`src/rtl/jtcop_bac06_romarb.sv`:
```
// Round-robin arbiter sharing one 32-bit graphics ROM port among the three
// BAC06 tilemap layers, with a per-layer result latch so hits need no ROM access.
module jtcop_bac06_romarb #(
    parameter int AW   = 19,
    parameter int TOUT = 255
) (
    input  logic            clk,
    input  logic            rst_n,
    input  logic [2:0]      l_cs,
    input  logic [3*AW-1:0] l_addr,
    output logic [3*32-1:0] l_data,
    output logic [2:0]      l_ok,
    output logic            rom_cs,
    output logic [AW-1:0]   rom_addr,
    input  logic [31:0]     rom_data,
    input  logic            rom_ok,
    output logic            tout_err
);

    localparam int WW = $clog2(TOUT + 1);

    typedef enum logic [1:0] {
        S_IDLE,
        S_ISSUE,
        S_WAIT
    } state_t;

    state_t          r_state;
    state_t          w_state_nxt;
    logic [1:0]      r_gnt;
    logic [1:0]      r_rr;
    logic [AW-1:0]   r_tag [3];
    logic [31:0]     r_data [3];
    logic [2:0]      r_valid;
    logic [WW-1:0]   r_wdog;

    logic [AW-1:0]   w_addr [3];
    logic [2:0]      w_hit;
    logic [2:0]      w_need;
    logic [1:0]      w_sel;
    logic            w_any;
    logic            w_grant;
    logic            w_done;
    logic            w_tout;

    function automatic logic [1:0] inc3(input logic [1:0] v);
        return (v == 2'd2) ? 2'd0 : v + 2'd1;
    endfunction

    // The hit compare uses only registered tag/valid, so l_ok follows l_addr
    // within the same cycle and drops as soon as the layer moves on.
    always_comb begin
        for (int i = 0; i < 3; i++) begin
            w_addr[i] = l_addr[i*AW +: AW];
            w_hit[i]  = l_cs[i] & r_valid[i] & (w_addr[i] == r_tag[i]);
            w_need[i] = l_cs[i] & ~w_hit[i];
        end
    end

    assign l_ok = w_hit;

    for (genvar g = 0; g < 3; g++) begin : g_out
        assign l_data[g*32 +: 32] = r_data[g];
    end

    always_comb begin
        logic [1:0] idx;
        idx   = r_rr;
        w_sel = r_rr;
        w_any = 1'b0;
        for (int k = 0; k < 3; k++) begin
            if (!w_any && w_need[idx]) begin
                w_sel = idx;
                w_any = 1'b1;
            end
            idx = inc3(idx);
        end
    end

    always_ff @(posedge clk or negedge rst_n) begin
        if (!rst_n) begin
            r_state <= S_IDLE;
        end else begin
            r_state <= w_state_nxt;
        end
    end

    // ISSUE deliberately ignores rom_ok: it may still be high from the
    // previous address while the controller has not yet seen the new one.
    always_comb begin
        w_state_nxt = r_state;
        w_grant     = 1'b0;
        w_done      = 1'b0;
        w_tout      = 1'b0;
        case (r_state)
            S_IDLE: begin
                if (w_any) begin
                    w_grant     = 1'b1;
                    w_state_nxt = S_ISSUE;
                end
            end
            S_ISSUE: begin
                w_state_nxt = S_WAIT;
            end
            S_WAIT: begin
                if (rom_ok) begin
                    w_done      = 1'b1;
                    w_state_nxt = S_IDLE;
                end else if (r_wdog == WW'(TOUT - 1)) begin
                    w_tout      = 1'b1;
                    w_state_nxt = S_IDLE;
                end
            end
            default: begin
                w_state_nxt = S_IDLE;
            end
        endcase
    end

    always_ff @(posedge clk or negedge rst_n) begin
        if (!rst_n) begin
            rom_cs   <= 1'b0;
            rom_addr <= '0;
            r_gnt    <= 2'd0;
            r_rr     <= 2'd0;
            tout_err <= 1'b0;
        end else begin
            if (w_grant) begin
                r_gnt    <= w_sel;
                rom_addr <= w_addr[w_sel];
                rom_cs   <= 1'b1;
            end
            if (w_done || w_tout) begin
                rom_cs <= 1'b0;
                r_rr   <= inc3(r_gnt);
            end
            if (w_tout) begin
                tout_err <= 1'b1;
            end
        end
    end

    // The tag stored is the address actually fetched, so a layer that moved
    // during the fetch misses and simply requests again.
    always_ff @(posedge clk or negedge rst_n) begin
        if (!rst_n) begin
            r_valid <= 3'b000;
            for (int i = 0; i < 3; i++) begin
                r_tag[i]  <= '0;
                r_data[i] <= '0;
            end
        end else begin
            if (w_grant) begin
                r_valid[w_sel] <= 1'b0;
            end
            if (w_done) begin
                r_data[r_gnt]  <= rom_data;
                r_tag[r_gnt]   <= rom_addr;
                r_valid[r_gnt] <= 1'b1;
            end
        end
    end

    always_ff @(posedge clk or negedge rst_n) begin
        if (!rst_n) begin
            r_wdog <= '0;
        end else if (r_state == S_WAIT && !w_done && !w_tout) begin
            r_wdog <= r_wdog + WW'(1);
        end else begin
            r_wdog <= '0;
        end
    end

endmodule
```
`config.mk`:
```
export PLATFORM = asap7
export DESIGN_NAME = jtcop_bac06_romarb
export DESIGN_NICKNAME = d
export VERILOG_FILES = /design/src/rtl/jtcop_bac06_romarb.sv
export SDC_FILE = /design/constraint.sdc
export NUM_CORES = 1
export LEC_CHECK = 0
export BUFFER_PORTS_ARGS = -buffer_cell BUFx3_ASAP7_75t_R
export CAP_MARGIN = 25
export CORE_ASPECT_RATIO = 0.6
export CORE_UTILIZATION = 51
export CORNER = TC
export CTS_CLUSTER_DIAMETER = 40
export DETAILED_ROUTE_END_ITERATION = 10
export HOLD_SLACK_MARGIN = 5.0
export PLACE_DENSITY_LB_ADDON = 0.08
export RECOVER_POWER = 25
export SKIP_LAST_GASP = 1
export SYNTH_ARGS = -nofsm -noshare
export SYNTH_HDL_FRONTEND = slang
export SYNTH_SLANG_ARGS = --single-unit
```
`constraint.sdc`:
```
# times in ps, capacitances in fF
create_clock -name clk -period 365 [get_ports clk]
set_input_delay 36.5 -clock clk [delete_from_list [all_inputs] [get_ports clk]]
set_output_delay 36.5 -clock clk [all_outputs]
set_load 5 [all_outputs]
```
# After elaboration in Yosys (flattened, before gate mapping)
# Index checks and enable logic that the tools add are counted.
# classes
n_bitwise	17
eq_ne	11
magnitude_cmp	10
add_sub_neg	4
reduce_logical	15
n_mux	43
# op_table
operator	count
96-bit bitwise mux	1
32-bit demux with 2-bit select	1
57-bit bitwise mux	1
19-bit == test	3
19-bit two-way mux	3
19-bit binary-select mux with 2-bit select	1
19-bit demux with 2-bit select	1
32-bit two-way mux	1
1-bit two-way mux	17
2-bit two-way mux	8
2-bit by 3-bit less-than comparator with 1-bit output, second input constant	5
1-bit AND	9
8-bit by 1-bit adder with 8-bit output, second input constant	1
2-bit == test, second input constant	4
8-bit == test, second input constant	1
8-bit two-way mux	1
1-bit logical AND	7
2-bit by 1-bit adder with 2-bit output, second input constant	3
1-bit binary-select mux with 2-bit select	3
3-bit >= comparator, second input constant	2
3-bit two-way mux	2
2-bit inverter with 3-bit output	2
2-bit one-hot mux with 3 select lines	1
1-bit demux with 2-bit select	2
other kinds (14)	20
# totals
reg_bits	191
input_bits	95
output_inout_bits	120

# Logic depth before layout (Yosys ltp)
# Gate-level depths: netlist (run 1).
# depth
ltp_word	22
depth_mapped	10
depth_no_buf	9

# Worst setup path before layout (run 1)
# OpenSTA, ideal clock, no wires.
# synth_timing
path_type	register to register
start	register r_tag[46] in the netlist's numbering
end	register rom_addr[10]
t_arrival_ps	352.4
t_required_ps	343.5
path_slack_ps	-8.9
synth_period_minus_slack_ps	373.9
stages_incl_launch_ff	11
cell_sequence	DFFASRHQNx1 OA22x2 AND4x1 AND3x2 AND5x2 OA211x2 BUFx6f BUFx6f OA21x2 AO21x1 AO221x2
# synth_via
elab_chain_len	17
elab_cells_between_ends	25
# synth_rtl
element	line	source
start: declaration	32	logic [AW-1:0] r_tag [3];
start signal: indexed assignment	158	r_tag[r_gnt] <= rom_addr;
19-bit == test (*)	55	w_hit[i] = l_cs[i] & r_valid[i] & (w_addr[i] == r_tag[i]);
1-bit AND (*)	55	
named net l_ok[0]	12	output logic [2:0] l_ok,
1-bit inverter (*)	56	w_need[i] = l_cs[i] & ~w_hit[i];
1-bit AND (*)	56	
1-bit binary-select mux with 2-bit select	72	if (!w_any && w_need[idx]) begin
1-bit two-way mux (not written as such)	72	
1-bit two-way mux	72	
1-bit logical NOT	72	
1-bit logical AND	72	
1-bit two-way mux	72	
1-bit logical NOT	72	
1-bit logical AND	72	
2-bit two-way mux	72	
2-bit inverter with 3-bit output (not written as such)	130	rom_addr <= w_addr[w_sel];
19-bit binary-select mux with 2-bit select	130	
19-bit two-way mux (not written as such) (2 in a row)	130	
end signal: assignment	130	
end: declaration	14	output logic [AW-1:0] rom_addr,
# The timed path passes the listed nets; every way through them passes the cells marked *. The select of a mux whose other input is x is not followed.
# A chain may end at the register's enable or synchronous reset.

# Worst setup path after layout (run 1)
# layout_timing
start	register r_tag[0] in the netlist's numbering
end	register rom_addr[8]
# layout_via
elab_chain_len	17
elab_cells_between_ends	25
# layout_rtl
element	line
19-bit == test (*)	55
1-bit AND (*)	55
1-bit inverter (*)	56
1-bit AND (*)	56
1-bit binary-select mux with 2-bit select	72
1-bit two-way mux (not written as such)	72
1-bit two-way mux	72
1-bit logical NOT	72
1-bit logical AND	72
1-bit two-way mux	72
1-bit logical NOT	72
1-bit logical AND	72
2-bit two-way mux	72
2-bit inverter with 3-bit output (not written as such)	130
19-bit binary-select mux with 2-bit select	130
19-bit two-way mux (not written as such) (2 in a row)	130
# Every way passes the cells marked *; elsewhere a longest branch is shown, timed or not. The select of a mux whose other input is x is not followed.

==> results of run 1 <==
cell families (layout without fill, tap and decap cells):
| kind of cell | Yosys count | in the layout | share of synthesized area, % |
|---|---|---|---|
| AND/OR/NAND/NOR | 272 | 272 | 18.0 |
| AO/OA/AOI/OAI | 269 | 269 | 20.1 |
| flip-flops | 191 | 191 | 51.3 |
| buffers and inverters | 190 | 547 | 7.33 |
| XOR/XNOR | 28 | 28 | 3.25 |
| other | 1 | 191 | 0.0310 |
power breakdown:
part	leakage (nW)	internal, W	switching [W]	total (W)
logic	98.3	0.000828	0.000970	0.00180
clock network	10.8	0.000390	0.000243	0.000634
registers	33.0	0.000974	0.000139	0.00111
metrics by stage:
step | std cells | utilization, % | area, sq um
2_1_floorplan | 1141 | - | 150
3_3_place_gp | 1462 | 63.7 | 173
3_5_place_dp | 1462 | 63.7 | 173
4_1_cts | 1576 | 68.7 | 187
5_1_grt | 1592 | 69.3 | 188
6_report | 1592 | 69.3 | 188
worst max-delay path: stages (launching register included):
cell,delay (ps)
DFFASRHQNx1,68
OR2x2,28
AND5x1,40
AND4x1,41
AOI221x1,25
OR3x1,42
NAND3x2,33
INVx5,23
AND4x1,26
AO221x2,35
synth_stat cells, types with 7 or more instances:
library cell  number  area [sq um]
DFFASRHQNx1      191          72.4
INVx1            134          5.86
AO21x1           125          10.9
NAND2x1           85          7.44
OA21x2            81          8.27
AND3x1            73          6.39
BUFx2             45          3.28
AND2x2            39          3.41
AND4x1            32          3.27
XOR2x2            21          3.37
OR2x2             12          1.05
AOI22x1           11          1.60
AND5x1            10          1.17
AO221x1           10          1.46
AO221x2           10          1.60
OA22x2             8          1.17
OR3x1              7         0.612
XOR2x1             7          1.22
flip-flops by register name (all words and copies together), names as in the netlist:
name	cells
r_wdog	8
rom_cs	1
r_valid	3
rom_addr	19
tout_err	1
r_rr	2
r_state	2
r_gnt	2
l_data	96
r_tag	57
layout by cell type, fill, tap and decap left out, drive strengths merged, types with 4 or more instances in the layout:
master	instances
DFFASRHQN	191
NAND2	85
INV	138
OA211	6
AO221	20
TIEHI	191
OR3	7
AOI22	11
XOR2	28
OA21	81
AO21	125
OA22	8
AND2	39
OAI21	4
AND3	74
AND5	12
BUF	409
AOI21	5
AND4	33
NOR2	5
OR2	12
repair_timing:
| item | in CTS | in global routing |
|---|---|---|
| endpoints found under the hold margin | 195 | 5 |
| pin swaps | 8 | 13 |
| setup endpoints to repair | 24 | 26 |
| gates resized for setup | 11 | 13 |
| hold buffers | 75 | 4 |
| setup buffers | 9 | 8 |
| cloned | 1 | 4 |
routing by layer:
layer	GRT usage, %	vias to the layer above	share of wire, %
M1	-	4083	-
M2	35.2	6401	36
M3	22.2	1192	41
M4	7.62	190	20
M5	3.49	8	3.7
M6	0	0	0.17
M7	0	-	0
layout make-up:
type | count | area [sq um]
fill | 1424 | 83.6
multi-input combinational | 569 | 58.5
timing repair buffer | 383 | 33.4
tap | 94 | 2.74
inverter | 135 | 5.96
tie | 191 | 8.35
clock buffer | 26 | 6.79
clock inverter | 3 | 0.233
sequential | 191 | 72.4
worst paths after layout:
check                                     startpoint                 endpoint  slack [ps]  cells after the start
max in group asynchronous                      rst_n   l_data[60]$_DFFE_PN0P_         127                      5
worst min-delay path                    rom_data[29]   l_data[29]$_DFFE_PN0P_           8                      4
worst max-delay path            r_tag[0]$_DFFE_PN0P_  rom_addr[8]$_DFFE_PN0P_         -13                      9
worst max register to register  r_tag[0]$_DFFE_PN0P_  rom_addr[8]$_DFFE_PN0P_         -13                      9
min in group asynchronous                      rst_n   l_data[11]$_DFFE_PN0P_          61                      4
worst min register to register  tout_err$_DFFE_PN0P_     tout_err$_DFFE_PN0P_          56                      1
==> run_results.csv, run 1 <==
group,metric,value,unit
synthesis,synthCells,951,
global_route,grt_max_degree,60,
worst_setup_path,crit_type,"flop to flop",
synthesis,netlist_area,141,sq um
route,num_vias,11900,
synthesis,async_flop_share,100,%
run_status,violations,"max-slew violations, negative setup slack",
floorplanning,die_x,23.5,microns
route,routed_wl,4.04,mm
placement,detailedPlace.worstSlack,-1.32,ps
clocking,numCtsBuffers,17,
worst_setup_path,endpoint_kind,"flop",
route,drt_iter0_drc,275,
clocking,cts_buffer_depth,2,
worst_setup_path,critPathRequiredTime,434,ps
layout,antennaDiodeCount,0,
run_status,status,"complete, but fails checks",
synthesis,synth_flop_cell,"DFFASRHQNx1",
power_and_ir_drop,p_leak,142,nW
synthesis,ys_seq_area_share,51.3,%
route,route.m4.wl,792,microns
power_and_ir_drop,vdd_drop_max,7590,uV
sta,hold_slack,7.94,ps
global_route,grt_overflow,0,
worst_setup_path,path_max_fanout,21,
placement,place.port_buffers,214,
route,wl_per_cell,2.53,microns
worst_setup_path,cp.arrival,447,ps
sta,worstMarginPinSlew,332,ps
floorplanning,die_y,14.9,microns
sta,drv_slew,28,
route,drc,0,
floorplanning,initial_utilization,51.9,%
global_route,grt_pass1_vias,10300,
sta,timing.final.crit_period,378,ps
power_and_ir_drop,power_density,18800,nW/um^2
clocking,path_clk_slew,14,ps
flow_run,drv_cap,0,
sta,postLayoutSetupSlackWorst,-13.0,ps
floorplanning,coreArea,272,sq um
synthesis,synth.distinct_cells,42,
route,m3_length,1.64,mm
placement,hpwl,2.96,mm
global_route,track_usage,13.7,%
route,ant_nets,0,
clocking,clock_latency,80,ps
layout,finalNetCount,1583,
clocking,cts_htree_levels,4,
route,firstDrtPassIters,4,
clocking,cts.sinks,191,
floorplanning,rows,47,
synthesis,syn_avg_cell_area,0.148,sq um
synthesis,synth-seq-cells,191,
placement,place_congestion,0.613,
sta,relSlewSlack,-3.86,%
clocking,cts_tree,"done",
sta,tns,-219,ps
worst_setup_path,startpoint_type,"flop",
floorplanning,ios,215,
sta,fmax,2.65,GHz
sta,fin_crit_sh,104,%
sta,finClkSkew,7.01,ps
sta,grt_setup_unrepaired,"yes",
clocking,root_buffer,"BUFx8",
floorplanning,dieArea,349,sq um
route,vias_per_cell,7.46,
synthesis,synth.yosys.warnings,1,
min_path,hold_path.class,"primary input to flop",
power_and_ir_drop,power.total,0.00354,W
sta,hold_viol_final,0,
layout,drive_gt1_share,40.3,%
global_route,grt_pass1_wl,5.91,mm
sta,setup_viol,25,
layout,synthToLayoutAreaGrowth,33.5,%
route,wl_m2,1.44,mm
Note: power is estimated with default switching activity, not from simulation.
==> run 2, diff against run 1 <==
CORE_ASPECT_RATIO = 1.75   (was 0.6)
==> run 2 against run 1 <==
Register-to-register slack about the same. Utilization up 0.37 points. Global-route usage up 0.11 points. Die area up 0.12%. Via count down 2.4%. Combinational power about the same. Cell count up 4.3%. Flip-flop and latch count unchanged. The run still ends with max-slew violations, negative setup slack unresolved. Routed wire length down 0.72%. Total power down 0.21%. Count of clock-buffer cells in the layout down 5.
==> run_results.csv, run 2 (synthesized netlist as in run 1, its figures left out) <==
group,metric,value,unit
sta,worstMarginPinSlew,322,ps
layout,mostFrequentLayoutCell,"BUFx3",
clocking,cts.sinks,191,
floorplanning,initial_utilization,51.5,%
power_and_ir_drop,power_density,18500,nW/um^2
layout,fin_area,191,sq um
layout,synthToLayoutAreaGrowth,35.2,%
layout,finalNetCount,1580,
power_and_ir_drop,vdd_drop_max,6810,uV
placement,detailedPlace.worstSlack,-12.5,ps
floorplanning,ios,215,
route,firstDrtPassIters,4,
route,drc,0,
clocking,numCtsBuffers,17,
global_route,grt_pass1_wl,5.96,mm
sta,finClkSkew,7.77,ps
power_and_ir_drop,p_leak,141,nW
worst_setup_path,endpoint_kind,"flop",
sta,drv_slew,10,
placement,place.port_buffers,214,
worst_setup_path,cp.arrival,436,ps
worst_setup_path,r2r_start,"r_tag[22]$_DFFE_PN0P_",
worst_setup_path,timing.reg2reg.setup_slack,-13,ps
worst_setup_path,crit_type,"flop to flop",
layout,antennaDiodeCount,0,
placement,place_congestion,0.587,
route,num_vias,11600,
sta,relSlewSlack,-0.503,%
layout,largest_register_ff_count,96,
route,drt_iter0_drc,267,
sta,setup_viol,25,
route,vias_per_cell,6.98,
run_status,status,"complete, but fails checks",
clocking,path_clk_slew,17,ps
sta,timing.final.crit_period,378,ps
sta,postLayoutSetupSlackWorst,-12.9,ps
layout,utilization,69.6,%
min_path,hold_path_depth,3,
floorplanning,dieArea,350,sq um
sta,grt_setup_unrepaired,"yes",
clocking,clock_latency,82,ps
clocking,cts_tree,"done",
layout,drive_gt1_share,40.4,%
route,wl_per_cell,2.41,microns
floorplanning,die_x,14.6,microns
layout,mostFrequentLayoutCells,"276 x BUFx3, 191 x DFFASRHQNx1, 191 x TIEHIx1",
worst_setup_path,critPathRequiredTime,423,ps
global_route,grt_overflow,0,
global_route,track_usage,13.8,%
sta,fin_crit_sh,104,%
floorplanning,coreArea,274,sq um
run_status,violations,"max-slew violations, negative setup slack",
sta,fmax,2.65,GHz
clocking,cts_htree_levels,4,
global_route,grt_max_degree,69,
worst_setup_path,startpoint_type,"flop",
worst_setup_path,endpoint,"rom_addr[15]$_DFFE_PN0P_",
worst_setup_path,worstSetupStartpoint,"r_tag[22]$_DFFE_PN0P_",
clocking,cts_buffer_depth,2,
flow_run,drv_cap,0,
placement,hpwl,2.94,mm
floorplanning,rows,81,
min_path,hold_path.class,"primary input to flop",
placement,placed_area,175,sq um
worst_setup_path,path_max_fanout,19,
clocking,root_buffer,"BUFx8",
sta,hold_slack,5.42,ps
floorplanning,die_y,24.0,microns
global_route,grt_pass1_vias,10700,
worst_setup_path,reg2regPathDepth,10,
sta,hold_viol_final,0,
route,routed_wl,4.01,mm
worst_setup_path,r2r-end,"rom_addr[15]$_DFFE_PN0P_",
route,ant_nets,0,
## run 2: worst min-delay path by stage
stage	slack [ps]	startpoint	to
2_1_floorplan	15	rst_n	l_data[0]$_DFFE_PN0P_
3_3_place_gp	45	rst_n	l_data[45]$_DFFE_PN0P_
3_5_place_dp	45	rst_n	l_data[45]$_DFFE_PN0P_
4_1_cts	5	rom_data[2]	l_data[34]$_DFFE_PN0P_
5_1_grt	5	rom_data[8]	l_data[8]$_DFFE_PN0P_
6_report	5	l_addr[6]	rom_addr[6]$_DFFE_PN0P_
## run 2: metrics by stage
stage               std cells  setup TNS [ps]  power (W)
finish                   1660            -206    0.00354
global route             1660            -358    0.00364
CTS                      1648            -121    0.00352
detailed placement       1528            -136    0.00284
global placement         1528           -51.5    0.00283
floorplan                1141           -35.3    0.00229
## run 2: area by class of cell
cell class	count	area, sq um
inverters	135	5.96
clock inverters	11	1.75
multi-input cells	569	58.6
clock buffers	21	6.09
well taps	162	4.72
repair buffers	380	32.9
flip-flops and latches	191	72.4
tie cells	191	8.35
fillers	1499	83.2
## run 2: layer usage
layer  vias to the layer above  routed length (microns)  global-route usage, %
M4                         170                      420                   3.44
M7                           -                       22                  0.475
M3                         930                     2160                   30.9
M5                           6                      243                   6.55
M1                        4077                        -                      -
M6                           6                        1                      0
M2                        6396                     1160                   26.0
## run 2: repair_timing
item	CTS	global route
gates resized for setup	6	12
pin swaps	9	11
setup buffers	11	2
gates cloned	1	3
endpoints found under the hold margin	135	23
endpoints found under the setup margin	22	26
hold buffers	76	7
## run 2: critical path: stages (launching register included)
cell and delay (ps):
DFFASRHQNx1 60, BUFx3 23, OA22x2 22, AND5x1 42, NAND2x1 12, OA31x2 34
OA211x2 53, NOR2x2 17, BUFx6f 27, AND4x1 34, AO221x2 22
## run 2: power by group
group	internal (W)	leakage, nW	total (W)	switching, W
sequential	0.000973	33.0	0.00111	0.000139
combinational	0.000817	97.3	0.00178	0.000964
clock	0.000371	11.0	0.000644	0.000273
==> run 3, diff against run 2 <==
CORE_UTILIZATION = 61   (was 51)
clock period = 440 ps   (was 365 ps; I/O delays follow)
==> run 3 against run 2 <==
The flow now finishes without violations. Count of clock-buffer cells in the layout rose by 1. Flip-flop and latch count stayed put. Total power down 23%. Clock power shrank 37%. Critical endpoint is now rom_addr[12]$_DFFE_PN0P_. Global-route usage grew 2.2 points. Setup slack better by 27 ps. Critical path type unchanged. Die area fell by 15%. Combinational power decreased by 23%.
==> run_results.csv, run 3 (synthesized netlist as in run 1, its figures left out) <==
group,metric,value,unit
layout,mostFrequentLayoutCell,"BUFx3",
clocking,root_buffer,"BUFx4",
clocking,cts_buffer_depth,2,
layout,synthToLayoutAreaGrowth,30.5,%
worst_setup_path,critPathRequiredTime,520,ps
layout,largest_register_ff_count,96,
route,wl_per_cell,2.45,microns
floorplanning,die_x,13.5,microns
min_path,hold_path_depth,4,
global_route,grt_max_degree,62,
sta,relSlewSlack,2.76,%
worst_setup_path,timing.reg2reg.setup_slack,14,ps
route,num_vias,11700,
sta,timing.final.crit_period,426,ps
clocking,cts_htree_levels,4,
sta,drv_slew,0,
clocking,cts_resized,0,
sta,setup_viol,0,
sta,finClkSkew,6.45,ps
worst_setup_path,crit_type,"flop to flop",
route,vias_per_cell,7.19,
power_and_ir_drop,power.total,0.00272,W
clocking,cts_tree,"done",
worst_setup_path,startpoint_type,"flop",
sta,worstMarginPinSlew,311,ps
min_path,min_delay_worst_endpoint,"l_data[64]$_DFFE_PN0P_",
power_and_ir_drop,vdd_drop_max,4040,uV
flow_run,drv_cap,0,
worst_setup_path,path_max_fanout,21,
worst_setup_path,r2r_start,"r_tag[52]$_DFFE_PN0P_",
floorplanning,die_y,22.1,microns
worst_setup_path,endpoint_kind,"flop",
route,routed_wl,3.97,mm
global_route,track_usage,16.0,%
sta,hold_viol_final,0,
floorplanning,ios,215,
floorplanning,coreArea,229,sq um
worst_setup_path,r2r-end,"rom_addr[12]$_DFFE_PN0P_",
sta,fin_crit_sh,96.8,%
placement,place.port_buffers,214,
clocking,numCtsBuffers,17,
clocking,clock_latency,89,ps
global_route,grt_overflow,0,
route,drt_iter0_drc,317,
run_status,status,"complete, no violations",
route,drc,0,
placement,place_congestion,0.597,
min_path,hold_path.class,"primary input to flop",
worst_setup_path,worstSetupStartpoint,"r_tag[52]$_DFFE_PN0P_",
clocking,path_clk_slew,18,ps
floorplanning,initial_utilization,61.7,%
global_route,grt_pass1_wl,5.81,mm
layout,antennaDiodeCount,0,
route,ant_nets,0,
placement,detailedPlace.worstSlack,45.9,ps
placement,hpwl,2.78,mm
sta,tns,0,ps
min_path,hold_start,"rom_data[0]",
worst_setup_path,cp.arrival,506,ps
clocking,cts.sinks,191,
layout,finalNetCount,1557,
power_and_ir_drop,power_density,14800,nW/um^2
layout,drive_gt1_share,39.1,%
floorplanning,rows,74,
sta,fmax,2.35,GHz
global_route,grt_pass1_vias,10500,
worst_setup_path,reg2regPathDepth,10,
power_and_ir_drop,p_leak,131,nW
sta,grt_setup_unrepaired,"no",
sta,postLayoutSetupSlackWorst,14.1,ps
floorplanning,dieArea,299,sq um
route,firstDrtPassIters,4,
layout,final_cells,1623,
layout,mostFrequentLayoutCells,"228 x BUFx3, 191 x DFFASRHQNx1, 191 x TIEHIx1",
placement,place_inst,1468,
==> run 3: cell count changes in the layout (fill, tap and decap cells not counted), moves of 2 or more <==
cell and change:
BUFx10 +16, BUFx16f -16, BUFx2 +39, BUFx3 -48, BUFx4f -3, BUFx6f -10, CKINVDCx5p33 -2, INVx5 +2
NOR2x1 +2, NOR2x2 -2
==> run 3: cell type report <==
cell class | instances | area [sq um]
multi-input cells | 569 | 58.3
clock buffers | 22 | 4.23
fillers | 1052 | 44.6
repair buffers | 357 | 29.6
inverters | 135 | 5.93
clock inverters | 10 | 0.919
well taps | 148 | 4.32
flip-flops and latches | 191 | 72.4
tie cells | 191 | 8.35
==> run 3: per-layer routing <==
metal | global-route usage [%] | vias to the layer above | wire length (microns)
M2 | 29.3 | 6368 | 1040
M1 | - | 4029 | -
M3 | 37.6 | 1089 | 2260
M6 | 0 | 2 | 0
M7 | 0 | - | 0
M4 | 4.01 | 185 | 452
M5 | 6.44 | 4 | 219
==> run 3: how the worst max path moves through the flow <==
| stage | end | cells past startpoint | slack [ps] |
|---|---|---|---|
| after floorplan | rom_addr[10]$_DFFE_PN0P_ | 10 | 66 |
| after global placement | rom_addr[8]$_DFFE_PN0P_ | 9 | 50 |
| after detailed placement | rom_addr[12]$_DFFE_PN0P_ | 9 | 46 |
| after CTS | rom_addr[9]$_DFFE_PN0P_ | 10 | 21 |
| after global routing | rom_addr[12]$_DFFE_PN0P_ | 10 | 4 |
| final | rom_addr[12]$_DFFE_PN0P_ | 10 | 14 |
==> run 3: power by group <==
part,switching (W),internal [W]
logic,0.000764,0.000606
clock network,0.000198,0.000209
registers,0.000142,0.000805
total,0.00110,0.00162
==> run 3: what timing repair did <==
action / 4_1_cts / 5_1_grt
endpoints found under the setup margin: 0 / 0
hold buffers: 93 / 30
hold endpoints to repair: 205 / 39
setup buffers: 0 / 0
==> run 3: worst max-delay path, stage by stage (launching register included) <==
cell and delay (ps):
DFFASRHQNx1 74, OR2x2 30, AND5x1 42, AND5x2 45
AOI21x1 18, OR3x1 41, NAND3x2 38, NOR2x1 21
BUFx3 37, AO221x2 44, BUFx2 20
==> run 3: per-stage QoR <==
stage | util (%) | hold WS [ps] | cell area, sq um
6_report | 80.5 | 9.52 | 184
3_3_place_gp | 74.4 | 56.6 | 170
5_1_grt | 80.5 | 4.65 | 184
2_1_floorplan | - | 22.8 | 149
4_1_cts | 79.6 | 5.04 | 182
3_5_place_dp | 74.4 | 57.5 | 170
